File: src/rtl/dp_run_ctrl.sv
// dp_run_ctrl: host-facing run controller for the 4-thread barrel-pipelined
// RISC-V datapath. Takes host commands over a valid/ready handshake, loads
// the instruction and data memories, pulses the datapath reset, and runs the
// pipeline for a bounded or unbounded number of cycles. A run always stops on
// a thread-round boundary and then waits for the pipeline to drain before
// reporting done.
module dp_run_ctrl #(
  parameter int D_WIDTH      = 64,
  parameter int ISTR_WIDTH   = 32,
  parameter int RST_CYCLES   = 2,
  parameter int DRAIN_CYCLES = 4
) (
  input  logic                  clk,
  input  logic                  reset,
  input  logic                  cmd_valid,
  output logic                  cmd_ready,
  input  logic [1:0]            cmd_op,
  input  logic [9:0]            cmd_addr,
  input  logic [D_WIDTH-1:0]    cmd_data,
  input  logic [31:0]           cmd_count,
  input  logic                  halt_req,
  output logic                  dp_reset_n,
  output logic                  pc_en,
  output logic                  i_mem_we,
  output logic [31:0]           i_mem_addra,
  output logic [ISTR_WIDTH-1:0] i_mem_din,
  output logic                  d_mem_we,
  output logic [7:0]            d_mem_addra,
  output logic [D_WIDTH-1:0]    d_mem_din,
  output logic                  busy,
  output logic                  done,
  output logic [31:0]           cycles_run
);

  localparam logic [1:0] OP_LOAD_I = 2'd0;
  localparam logic [1:0] OP_LOAD_D = 2'd1;
  localparam logic [1:0] OP_RESET  = 2'd2;
  localparam logic [1:0] OP_RUN    = 2'd3;

  localparam logic [15:0] RST_LAST   = 16'(RST_CYCLES - 1);
  localparam logic [15:0] DRAIN_LAST = 16'(DRAIN_CYCLES - 1);

  typedef enum logic [2:0] {
    S_IDLE,
    S_WRITE,
    S_RST,
    S_RUN,
    S_ROUND,
    S_DRAIN,
    S_DONE
  } state_t;

  state_t              state, state_nxt;
  logic [1:0]          op_q;
  logic [9:0]          addr_q;
  logic [D_WIDTH-1:0]  data_q;
  logic [31:0]         count_q;
  logic [31:0]         cycles_q;
  logic [15:0]         tmr_q;

  logic        accept;
  logic        cycles_sat;
  logic [31:0] cycles_inc;
  logic        count_hit;
  logic        on_round;

  assign accept     = cmd_valid && (state == S_IDLE);
  assign cycles_sat = (cycles_q == 32'hFFFF_FFFF);
  assign cycles_inc = cycles_sat ? cycles_q : cycles_q + 32'd1;
  assign count_hit  = (count_q != 32'd0) && (cycles_inc == count_q);
  // A saturated counter can never reach a multiple of 4 again, so treat
  // saturation as a round boundary to guarantee the run still terminates.
  assign on_round   = (cycles_inc[1:0] == 2'b00) || cycles_sat;

  // Next-state logic for the run/command sequencer.
  always_comb begin
    // NOTE: default assignment first so no path leaves state_nxt unassigned
    // (which would infer a latch).
    state_nxt = state;
    unique case (state)
      S_IDLE: begin
        if (accept) begin
          unique case (cmd_op)
            OP_LOAD_I, OP_LOAD_D: state_nxt = S_WRITE;
            OP_RESET:             state_nxt = S_RST;
            OP_RUN:               state_nxt = S_RUN;
            default:              state_nxt = S_IDLE;
          endcase
        end
      end
      S_WRITE: state_nxt = S_IDLE;
      S_RST:   if (tmr_q == RST_LAST) state_nxt = S_IDLE;
      S_RUN: begin
        if (count_hit || halt_req) state_nxt = on_round ? S_DRAIN : S_ROUND;
      end
      S_ROUND: if (on_round) state_nxt = S_DRAIN;
      S_DRAIN: if (tmr_q == DRAIN_LAST) state_nxt = S_DONE;
      S_DONE:  state_nxt = S_IDLE;
      default: state_nxt = S_IDLE;
    endcase
  end

  // State register, captured command fields, run counter and phase timer.
  always_ff @(posedge clk) begin
    if (reset) begin
      state    <= S_IDLE;
      op_q     <= '0;
      addr_q   <= '0;
      data_q   <= '0;
      count_q  <= '0;
      cycles_q <= '0;
      tmr_q    <= '0;
    end else begin
      // NOTE: non-blocking assignments so every register samples the
      // pre-edge values regardless of statement order.
      state <= state_nxt;
      if (accept) begin
        op_q    <= cmd_op;
        addr_q  <= cmd_addr;
        data_q  <= cmd_data;
        count_q <= cmd_count;
        if (cmd_op == OP_RUN) cycles_q <= '0;
      end
      if (state == S_RUN || state == S_ROUND) cycles_q <= cycles_inc;
      // Timer restarts on every state change; only RST and DRAIN read it.
      if (state_nxt != state)                       tmr_q <= '0;
      else if (state == S_RST || state == S_DRAIN)  tmr_q <= tmr_q + 16'd1;
    end
  end

  assign cmd_ready   = (state == S_IDLE);
  assign busy        = (state != S_IDLE);
  assign pc_en       = (state == S_RUN) || (state == S_ROUND);
  assign done        = (state == S_DONE);
  assign dp_reset_n  = !reset && (state != S_RST);
  assign i_mem_we    = (state == S_WRITE) && (op_q == OP_LOAD_I);
  assign d_mem_we    = (state == S_WRITE) && (op_q == OP_LOAD_D);
  assign i_mem_addra = {22'b0, addr_q};
  assign i_mem_din   = data_q[ISTR_WIDTH-1:0];
  assign d_mem_addra = addr_q[7:0];
  assign d_mem_din   = data_q;
  assign cycles_run  = cycles_q;

endmodule
File: config.mk
export PLATFORM = asap7
export DESIGN_NAME = dp_run_ctrl
export DESIGN_NICKNAME = d
export VERILOG_FILES = /design/src/rtl/dp_run_ctrl.sv
export SDC_FILE = /design/constraint.sdc
export NUM_CORES = 1
export LEC_CHECK = 0
export BUFFER_PORTS_ARGS = -buffer_cell BUFx2_ASAP7_75t_R
export CAP_MARGIN = 10
export CORE_ASPECT_RATIO = 2
export CORE_UTILIZATION = 50
export CORNER = TC
export CTS_CLUSTER_SIZE = 10
export DETAILED_ROUTE_END_ITERATION = 12
export PLACE_DENSITY = 0.78
export RECOVER_POWER = 25
export SLEW_MARGIN = 20
export SYNTH_ARGS = -nofsm -noshare
export SYNTH_HDL_FRONTEND = slang
export SYNTH_SLANG_ARGS = --single-unit
File: constraint.sdc
# times in ps, capacitances in fF
create_clock -name clk -period 520 [get_ports clk]
set_clock_uncertainty 15 [all_clocks]
set_input_delay 52 -clock clk [delete_from_list [all_inputs] [get_ports clk]]
set_output_delay 52 -clock clk [all_outputs]
set_load 10 [all_outputs]
After elaboration in Yosys (flattened, before gate mapping)
Cells that the tools add are included.
{"block": "classes", "add_sub_neg": 2, "n_eq_ne": 16, "n_mux": 12, "reduce_logical": 21}
{"op": "2-to-1 mux 32 bit", "n": 4}
{"op": "adder 32 x 1 -> 32 bit (second input constant)", "n": 1}
{"op": "== test 32 bit", "n": 1}
{"op": "== test 32 bit (second input constant)", "n": 1}
{"op": "nonzero test 32 bit", "n": 1}
{"op": "adder 16 x 1 -> 16 bit (second input constant)", "n": 1}
{"op": "== test 16 x 1 -> 1 bit (second input constant)", "n": 1}
{"op": "== test 16 x 2 -> 1 bit (second input constant)", "n": 1}
{"op": "2-to-1 mux 3 bit", "n": 5}
{"op": "one-hot mux 3 bit (5 select lines)", "n": 1}
{"op": "== test 3 bit (second input constant)", "n": 3}
{"op": "one-hot mux 3 bit (3 select lines)", "n": 1}
{"op": "== test 3 x 2 -> 1 bit (second input constant)", "n": 2}
{"op": "zero test 2 bit", "n": 3}
{"op": "logical AND 1 bit", "n": 5}
{"op": "== test 2 x 1 -> 1 bit (second input constant)", "n": 2}
{"op": "== test 2 bit (second input constant)", "n": 2}
{"op": "logical OR 1 bit", "n": 4}
{"op": "nonzero test 2 bit", "n": 2}
{"op": "OR reduction 2 bit", "n": 2}
{"op": "== test 3 x 1 -> 1 bit (second input constant)", "n": 1}
{"op": "zero test 3 bit", "n": 1}
{"op": "!= test 3 x 2 -> 1 bit (second input constant)", "n": 1}
{"op": "!= test 3 bit", "n": 1}
{"op": "other kinds (4)", "n": 4}
{"block": "totals", "regBits": 159, "inputBits": 112, "output_inout_bits": 175, "word_cells": 58}

Logic depth before layout (Yosys ltp)
Gate-level depths: netlist (run 1).
{"block": "logic_depth", "ltp_word": 9, "ltp_mapped": 14, "depth_no_buf": 9}

Worst setup path after synthesis (run 1)
OpenSTA, ideal clock, no wires.
{"block": "synth_timing", "path_type": "reg-to-reg", "startpoint": "register cycles_q[1], in the netlist cycles_run[1]", "endpoint": "register tmr_q[13]", "setup_ps": 5.0, "t_arrival_ps": 485.0, "required_time_ps": 500.0, "setup_slack_ps": 15.0, "path_stages_with_launch": 15, "path_buffers": 5, "period_less_slack_ps": 505.0, "cell_sequence": "DFFHQNx1 BUFx6f OR5x1 BUFx3 OR3x1 BUFx3 OR3x1 BUFx6f AND3x1 OR5x1 OR5x1 OR4x1 OA31x2 BUFx6f AND2x4"}
{"block": "synth_between", "elab_chain_len": 9, "word_cells_on_any_way": 14, "cone_classes": "1 x add/sub; 3 x eq/ne; 5 x mux; 5 x reduce/logical"}
{"item": "start: declaration", "line_no": "58", "source": "logic [31:0] cycles_q;"}
{"item": "start signal: assignment", "line_no": "124", "source": "if (state == S_RUN || state == S_ROUND) cycles_q <= cycles_inc;"}
{"item": "adder 32 x 1 -> 32 bit / == test 32 bit (equally long branches)", "line_no": "69, 68"}
{"item": "2-to-1 mux 32 bit", "line_no": "69", "source": "assign cycles_inc = cycles_sat ? cycles_q : cycles_q + 32'd1;"}
{"item": "== test 32 bit / zero test 2 bit (equally long branches)", "line_no": "70, 73"}
{"item": "logical AND 1 bit / logical OR 1 bit (equally long branches)", "line_no": "70, 73"}
{"item": "logical OR 1 bit / 2-to-1 mux 1 bit (equally long branches)", "line_no": "94", "source": "if (count_hit || halt_req) state_nxt = on_round ? S_DRAIN : S_ROUND;"}
{"item": "2-to-1 mux 3 bit", "line_no": "94"}
{"item": "one-hot mux 3 bit (5 select lines) *", "line_no": "80", "source": "unique case (state)"}
{"item": "!= test 3 bit *", "line_no": "126", "source": "if (state_nxt != state) tmr_q <= '0;"}
{"item": "OR reduction 2 bit (no line) *"}
{"item": "end signal: assignment", "line_no": "127", "source": "else if (state == S_RST || state == S_DRAIN) tmr_q <= tmr_q + 16'd1;"}
{"item": "end: declaration", "line_no": "59", "source": "logic [15:0] tmr_q;"}
Every way passes the cells marked *; elsewhere a longest branch is shown, timed or not.
A chain may end at the register's enable or synchronous reset.

Worst setup path in the final report (run 1)
{"block": "layout_timing", "startpoint": "register cycles_q[4], in the netlist cycles_run[4]", "endpoint": "register tmr_q[13]"}
The elaborated chain is that of the path after synthesis.

==> metrics.txt, run 1 <==
Crit Path Max Fanout 22; root buffer cell BUFx8; xor and xnor area share after synthesis 4.075%; Rows 82; multi-input logic area 64.02 um^2; max cap viols 0; TNS Setup 0 ps; main combinational cell family by area after synthesis simple AND/OR/NAND/NOR gates; Switching Power 0.3950 mW; max_slew headroom 19.31%; TritonRoute pass-1 iters 4; grt ovf 0; Yosys top cell area share 36.82%; initial DRC count 224; Mapped Area 125.9 um^2; DRC 0; sequential-to-total area share from yosys stat 36.82%; Final Max Slew Viols 0; Core Area 247.5 um^2; post-synthesis adder-cell area fraction 0%; Final nets 1463; top-level I/O count 287; CP startpoint kind flip-flop; clock-pin slew on the worst setup and hold paths 15 ps; Post-CTS Setup Inserts 0; max incr delay on CP 57 ps; vias in the first global route 9951; post-synthesis compound-gate area fraction 22.28%; synth cell count leaders DFFHQNx1, INVx1, BUFx2; Worst VDD drop 8.805 mV; fmax 1940 MHz; status finished, final reports clean; growth of design area from synthesis to finish 29.39%; Seq. cell area 46.36 um^2; ys async rst share 0%; clock latency on the worst-skew pair 82 ps; Crit-path slowest cell OR5x1; dominant synthesized flop cell DFFHQNx1; power per cell area 7341 nW/um^2; switching share of power 33.02%; CTS sink cnt 159; Final setup violation count 0; DRT Wirelength 3433 um; Reg power frac 34.6%; DR vias/cell 6.909; RSZ-0062 raised after global routing false; Cell Chain, Critical Path OR5x1, BUFx3, NOR3x1, AND4x1, BUFx6f, OAI22x1, OR5x1, OR5x1, OR4x1, OA31x2, AND2x4; critical path class reg2reg; CTS tree done; Die ar. 323.1 um^2; reg-to-reg startpoint cycles_run[4]; Power Internal 0.8009 mW; area leader, netlist DFFHQNx1; maximum clock insertion buffer count 2; Worst Setup SP cycles_run[4]; global-route wire length before repair 5189 um; DIE WIDTH 13.22 um; fraction of final layout cells sized beyond drive strength 1 56.89%; simple-gate share of the synthesized area 24.31%; Hold Vio Cnt, Final 0; vias after detailed routing 10.56k; port bufs 264; Antenna Cells 0; DR WL/cell 2.247 um; Area contributors post-synth DFFHQNx1, OA211x2, BUFx2, OR2x2, INVx1; DRT antenna net count 0; Power Total 1.196 mW; hold_sp cmd_data[27]; synth warn 1; most numerous cell in the Yosys netlist DFFHQNx1; H-Tree Depth 4; Die Y 24.44 um; Yosys reg bits 159; most frequent CP cell OR5x1; CP Capture Type flip-flop; Cell variety after synth 34; Worst EP arrival 573 ps; Final min period 515.4 ps; starting density of the core 50.88%; fillers 1191; Comb pwr share 26.2%; Tightest Pin Transition 258.2 ps; pin count of the biggest net entering global routing 134; all-layer global routing usage 12.77%; Post-Syn Instances 1020; HPWL after detailed placement 2491 um; Mapped Avg Cell Area 0.1235 um^2; WP data required 578 ps; clock power share 39.1%; Leak Pwr 157.6 nW; HP Class in2reg; gpl congestion 0.5915; TritonCTS Buffers 17; post-route clock period utilization 99.12%
-- through the flow --
stage	instance area [um^2]	std cells	hold WS [ps]	setup slack (ps)	utilization, %
2_1_floorplan	126.8	1041	47.42	15.00	-
4_1_cts	162.7	1527	0.02570	7.420	65.75
3_3_place_gp	145.7	1388	55.19	20.61	58.85
3_5_place_dp	145.7	1388	55.05	14.91	58.85
5_1_grt	162.9	1528	0.1523	1.960	65.84
6_report	162.9	1528	2.923	4.597	65.84
-- sequential cells by signal, indices dropped and copies added, names as in the netlist --
name / count
d_mem_din: 64
count_q: 32
cycles_run: 32
tmr_q: 16
addr_q: 10
state: 3
op_q: 2
-- cells in the final DEF, fill, tap and decap left out, types with 6 or more instances in the layout --
cell type    n
BUFx16f     16
OA21x2      31
AO22x1      10
AND3x1      22
OA211x2    110
TIELOx1     22
XOR2x2      13
INVx1      128
BUFx3       47
DFFHQNx1   159
XNOR2x2     19
AO21x1      30
OAI21x1     23
OR4x1       28
BUFx2      371
NOR3x1       6
OR2x2       95
OAI22x1     14
OR3x1       27
AND5x1       7
AND4x1       9
NAND2x1     49
AOI21x1      6
AND2x2      35
NOR2x1      22
OR5x1       18
OA31x2       6
-- routing by layer --
metal	GRT usage (%)	up-vias	wire, um
M7	0	-	0
M4	4.101	167	337
M2	23.86	5529	1076
M5	5.083	0	193
M6	0	0	0
M1	-	4055	-
M3	28.82	806	1826
-- logic make-up (layout without fill, tap and decap cells) --
| family | Yosys count | in the layout |
|---|---|---|
| and+or+nand+nor | 327 | 327 |
| buffers and inverters | 262 | 584 |
| AOI/OAI and AO/OA | 239 | 240 |
| DFF | 159 | 159 |
| xor gates and xnor gates | 32 | 32 |
| other | 1 | 22 |
-- final timing paths --
check	slack (ps)	end	cells after the start
worst max-delay path	5	tmr_q[13]	11
worst min-delay path	3	d_mem_din[27]	3
worst max register to register	5	tmr_q[13]	11
worst min register to register	55	tmr_q[14]	2
-- layout make-up --
class	instances	share of cell area (%)
Inverter	129	3.472
Timing Repair Buffer	423	19.57
Multi-Input combinational cell	599	39.29
Clock buffer	20	3.919
Tap cell	164	2.935
Sequential cell	159	28.46
Tie cell	22	0.5906
Clock inverter	12	1.763
-- worst max-delay path, delay by kind of cell, from the launching register on --
kind	cells	cell delay, ps
flip-flops	1	54
AO/OA/AOI/OAI	2	59
buffers and inverters	2	64
AND/OR/NAND/NOR	7	306
-- power groups by stage --
stage	combinational, mW	sequential [mW]	clock, mW
2_1_floorplan	0.254	0.422	0
3_3_place_gp	0.296	0.424	0
3_5_place_dp	0.297	0.424	0
4_1_cts	0.312	0.414	0.472
5_1_grt	0.323	0.415	0.484
6_report	0.314	0.414	0.468
-- what timing repair did --
action,CTS,global route
hold endpoints to repair,107,0
hold buffers,107,0
setup endpoints to repair,0,4
resized for setup,0,0
Power figures use the tool's default switching activity.
==> inputs of run 2 (changes only) <==
--- a/config.mk
+++ b/config.mk
@@ -10,11 +10,11 @@
 export CORE_ASPECT_RATIO = 2
 export CORE_UTILIZATION = 50
 export CORNER = TC
+export CTS_BUF_LIST = BUFx16f_ASAP7_75t_R
 export CTS_CLUSTER_SIZE = 10
 export DETAILED_ROUTE_END_ITERATION = 12
 export PLACE_DENSITY = 0.78
 export RECOVER_POWER = 25
-export SLEW_MARGIN = 20
 export SYNTH_ARGS = -nofsm -noshare
 export SYNTH_HDL_FRONTEND = slang
 export SYNTH_SLANG_ARGS = --single-unit
==> run 2 against run 1 <==
Compared with the run above:
- fmax is 0.78% higher
- register-to-register slack improved by 4 ps
- first-iteration DRC count shrank 32%
- non-clock buffer count shrank 107
- global-route usage decreased by 0.57 points
- clock-buffer cell count is 1 lower
- worst setup slack better by 4.0 ps
- die area did not move
- final cell count is 7.0% lower
- flip-flop and latch count unchanged
- critical path depth unchanged
==> metrics.txt, run 2 (synthesis gave the netlist of run 1 again) <==
TritonCTS Buffers 17 (unchanged); vias after detailed routing 10.01k (-5.2%); CTS tree done; top-level I/O count 287 (unchanged); WHS Endpoint count_q[3]; fillers 1307 (+9.7%); Rows 82 (unchanged); Crit-path slowest cell OR5x1; Worst R2R Path Depth 11 (unchanged); global-route wire length before repair 4927 um (-5.0%); all-layer global routing usage 12.20% (-0.57 points); status finished, final reports clean; Worst Setup SP cycles_run[4]; commonest non-fill, non-tap cells in the layout BUFx2, DFFHQNx1, INVx1; CP Capture Type flip-flop; M4 global-route usage 4.101% (unchanged); fraction of final layout cells sized beyond drive strength 1 53.22% (-3.7 points); Worst VDD drop 7.545 mV (-14%); Crit Path Max Fanout 22 (unchanged); DR vias/cell 7.042 (+1.9%); vias in the first global route 9349 (-6.0%); post-route clock period utilization 98.35% (-0.77 points); maximum clock insertion buffer count 2 (unchanged); commonest non-fill, non-tap cell in the layout BUFx2; most used routing layer M3; max incr delay on CP 57 ps (about the same); initial DRC count 153 (-32%); fmax 1955 MHz (+0.78%); Hold Vio Cnt, Final 0 (unchanged); DRT antenna net count 0 (unchanged); pre-CTS setup slack 14.91 ps (unchanged); clock latency on the worst-skew pair 63 ps (-19 ps); hold_sp cmd_count[3]; reg-to-reg startpoint cycles_run[4]; CP startpoint kind flip-flop; most frequent CP cell OR5x1; HPWL after detailed placement 2491 um (unchanged); DRT Wirelength 3300 um (-3.9%); CTS sink cnt 159 (unchanged); port bufs 264 (unchanged); HP Class in2reg; Final min period 511.4 ps (-3.982 ps); grt ovf 0 (unchanged); Die ar. 323.1 um^2 (unchanged); pin count of the biggest net entering global routing 134 (unchanged); max_slew headroom 17.88% (-1.4 points); Cell Chain, Critical Path OR5x1, BUFx3, NOR3x1, AND4x1, BUFx6f, OAI22x1, OR5x1, OR5x1, OR4x1, OA31x2, AND2x4; H-Tree Depth 4 (unchanged); growth of design area from synthesis to finish 23.01%; cts hold-fix bufs 0 (-100%); Antenna Cells 0 (unchanged); M3 Use GR 26.95% (-1.9 points); Final nets 1356 (-7.3%); GR Util M2 22.44% (-1.4 points); clock-pin slew on the worst setup and hold paths 14 ps (about the same); RSZ-0062 raised after global routing false; Worst EP arrival 551 ps (-23 ps); max cap viols 0 (unchanged); TNS Setup 0 ps (unchanged); Die Y 24.44 um (unchanged); number of flip-flops in the largest register 64 (unchanged); power per cell area 7536 nW/um^2 (+2.7%); root buffer cell BUFx16f; gpl congestion 0.5915 (unchanged); Hold WS 6.448 ps (+3.525 ps); critical path class reg2reg; cts repair resizes 0 (unchanged); Post-CTS Setup Inserts 0 (unchanged); Final setup violation count 0 (unchanged); Hold Path Depth 2 (-1); Leak Pwr 150.0 nW (-4.9%); TritonRoute pass-1 iters 5 (+1); DRC 0 (unchanged); DR WL/cell 2.322 um (+3.4%); R2R setup slack 9 ps (+4 ps); starting density of the core 50.88% (unchanged); Tightest Pin Transition 262.8 ps (+4.563 ps); DIE WIDTH 13.22 um (unchanged); Final Max Slew Viols 0 (unchanged); Core Area 247.5 um^2 (unchanged); WP data required 559 ps (-19 ps); Critical R2R Capture tmr_q[13]; Final WS setup 8.579 ps (+3.982 ps)
-- run 2: cell types whose count changed in the layout (fill, tap and decap cells not counted) --
cell / change
BUFx2: -107
BUFx10: -1
BUFx24: -2
BUFx16f: +3
BUFx8: -1
INVx2: +1
-- run 2: how the worst max path moves through the flow --
stage,endpoint,slack (ps),depth (start not counted)
2_1_floorplan,tmr_q[13],15,14
3_3_place_gp,tmr_q[13],21,11
3_5_place_dp,tmr_q[13],15,11
4_1_cts,tmr_q[13],7,11
5_1_grt,tmr_q[13],3,11
6_report,tmr_q[13],9,11
-- run 2: layout make-up --
type	count	area [um^2]	share of cell area (%)
clock buffers	19	6.094	3.934
clock inverters	13	2.931	1.892
inverters	129	5.657	3.652
multi-input cells	599	64.02	41.33
flip-flops and latches	159	46.36	29.93
well taps	164	4.782	3.087
tie cells	22	0.9623	0.6212
repair buffers	316	24.09	15.55
-- run 2: worst max-delay path: cells and delay by family, from the launching register on --
kind | cells | cell delay (ps)
DFF | 1 | 54
buffers and inverters | 2 | 64
and+or+nand+nor | 7 | 304
AOI/OAI and AO/OA | 2 | 59
-- run 2: routing by layer --
layer,up-vias,wire (um)
M7,-,0
M6,0,0
M5,2,226
M4,185,320
M3,737,1716
M2,5242,1037
M1,3841,-
-- run 2: per-stage QoR --
stage	power [mW]	utilization, %	area [um^2]	cells
after floorplan	0.6762	-	126.8	1041
after detailed placement	0.7211	58.85	145.7	1388
after global routing	1.193	62.59	154.9	1421
after global placement	0.7196	58.85	145.7	1388
after CTS	1.170	62.50	154.7	1420
final	1.167	62.59	154.9	1421
-- run 2: where the power goes --
| part | switching, mW | total (mW) | internal, mW |
|---|---|---|---|
| Sequential | 0.0134 | 0.414 | 0.401 |
| Combinational | 0.190 | 0.299 | 0.109 |
| Clock | 0.187 | 0.454 | 0.268 |
| Total | 0.389 | 1.17 | 0.778 |
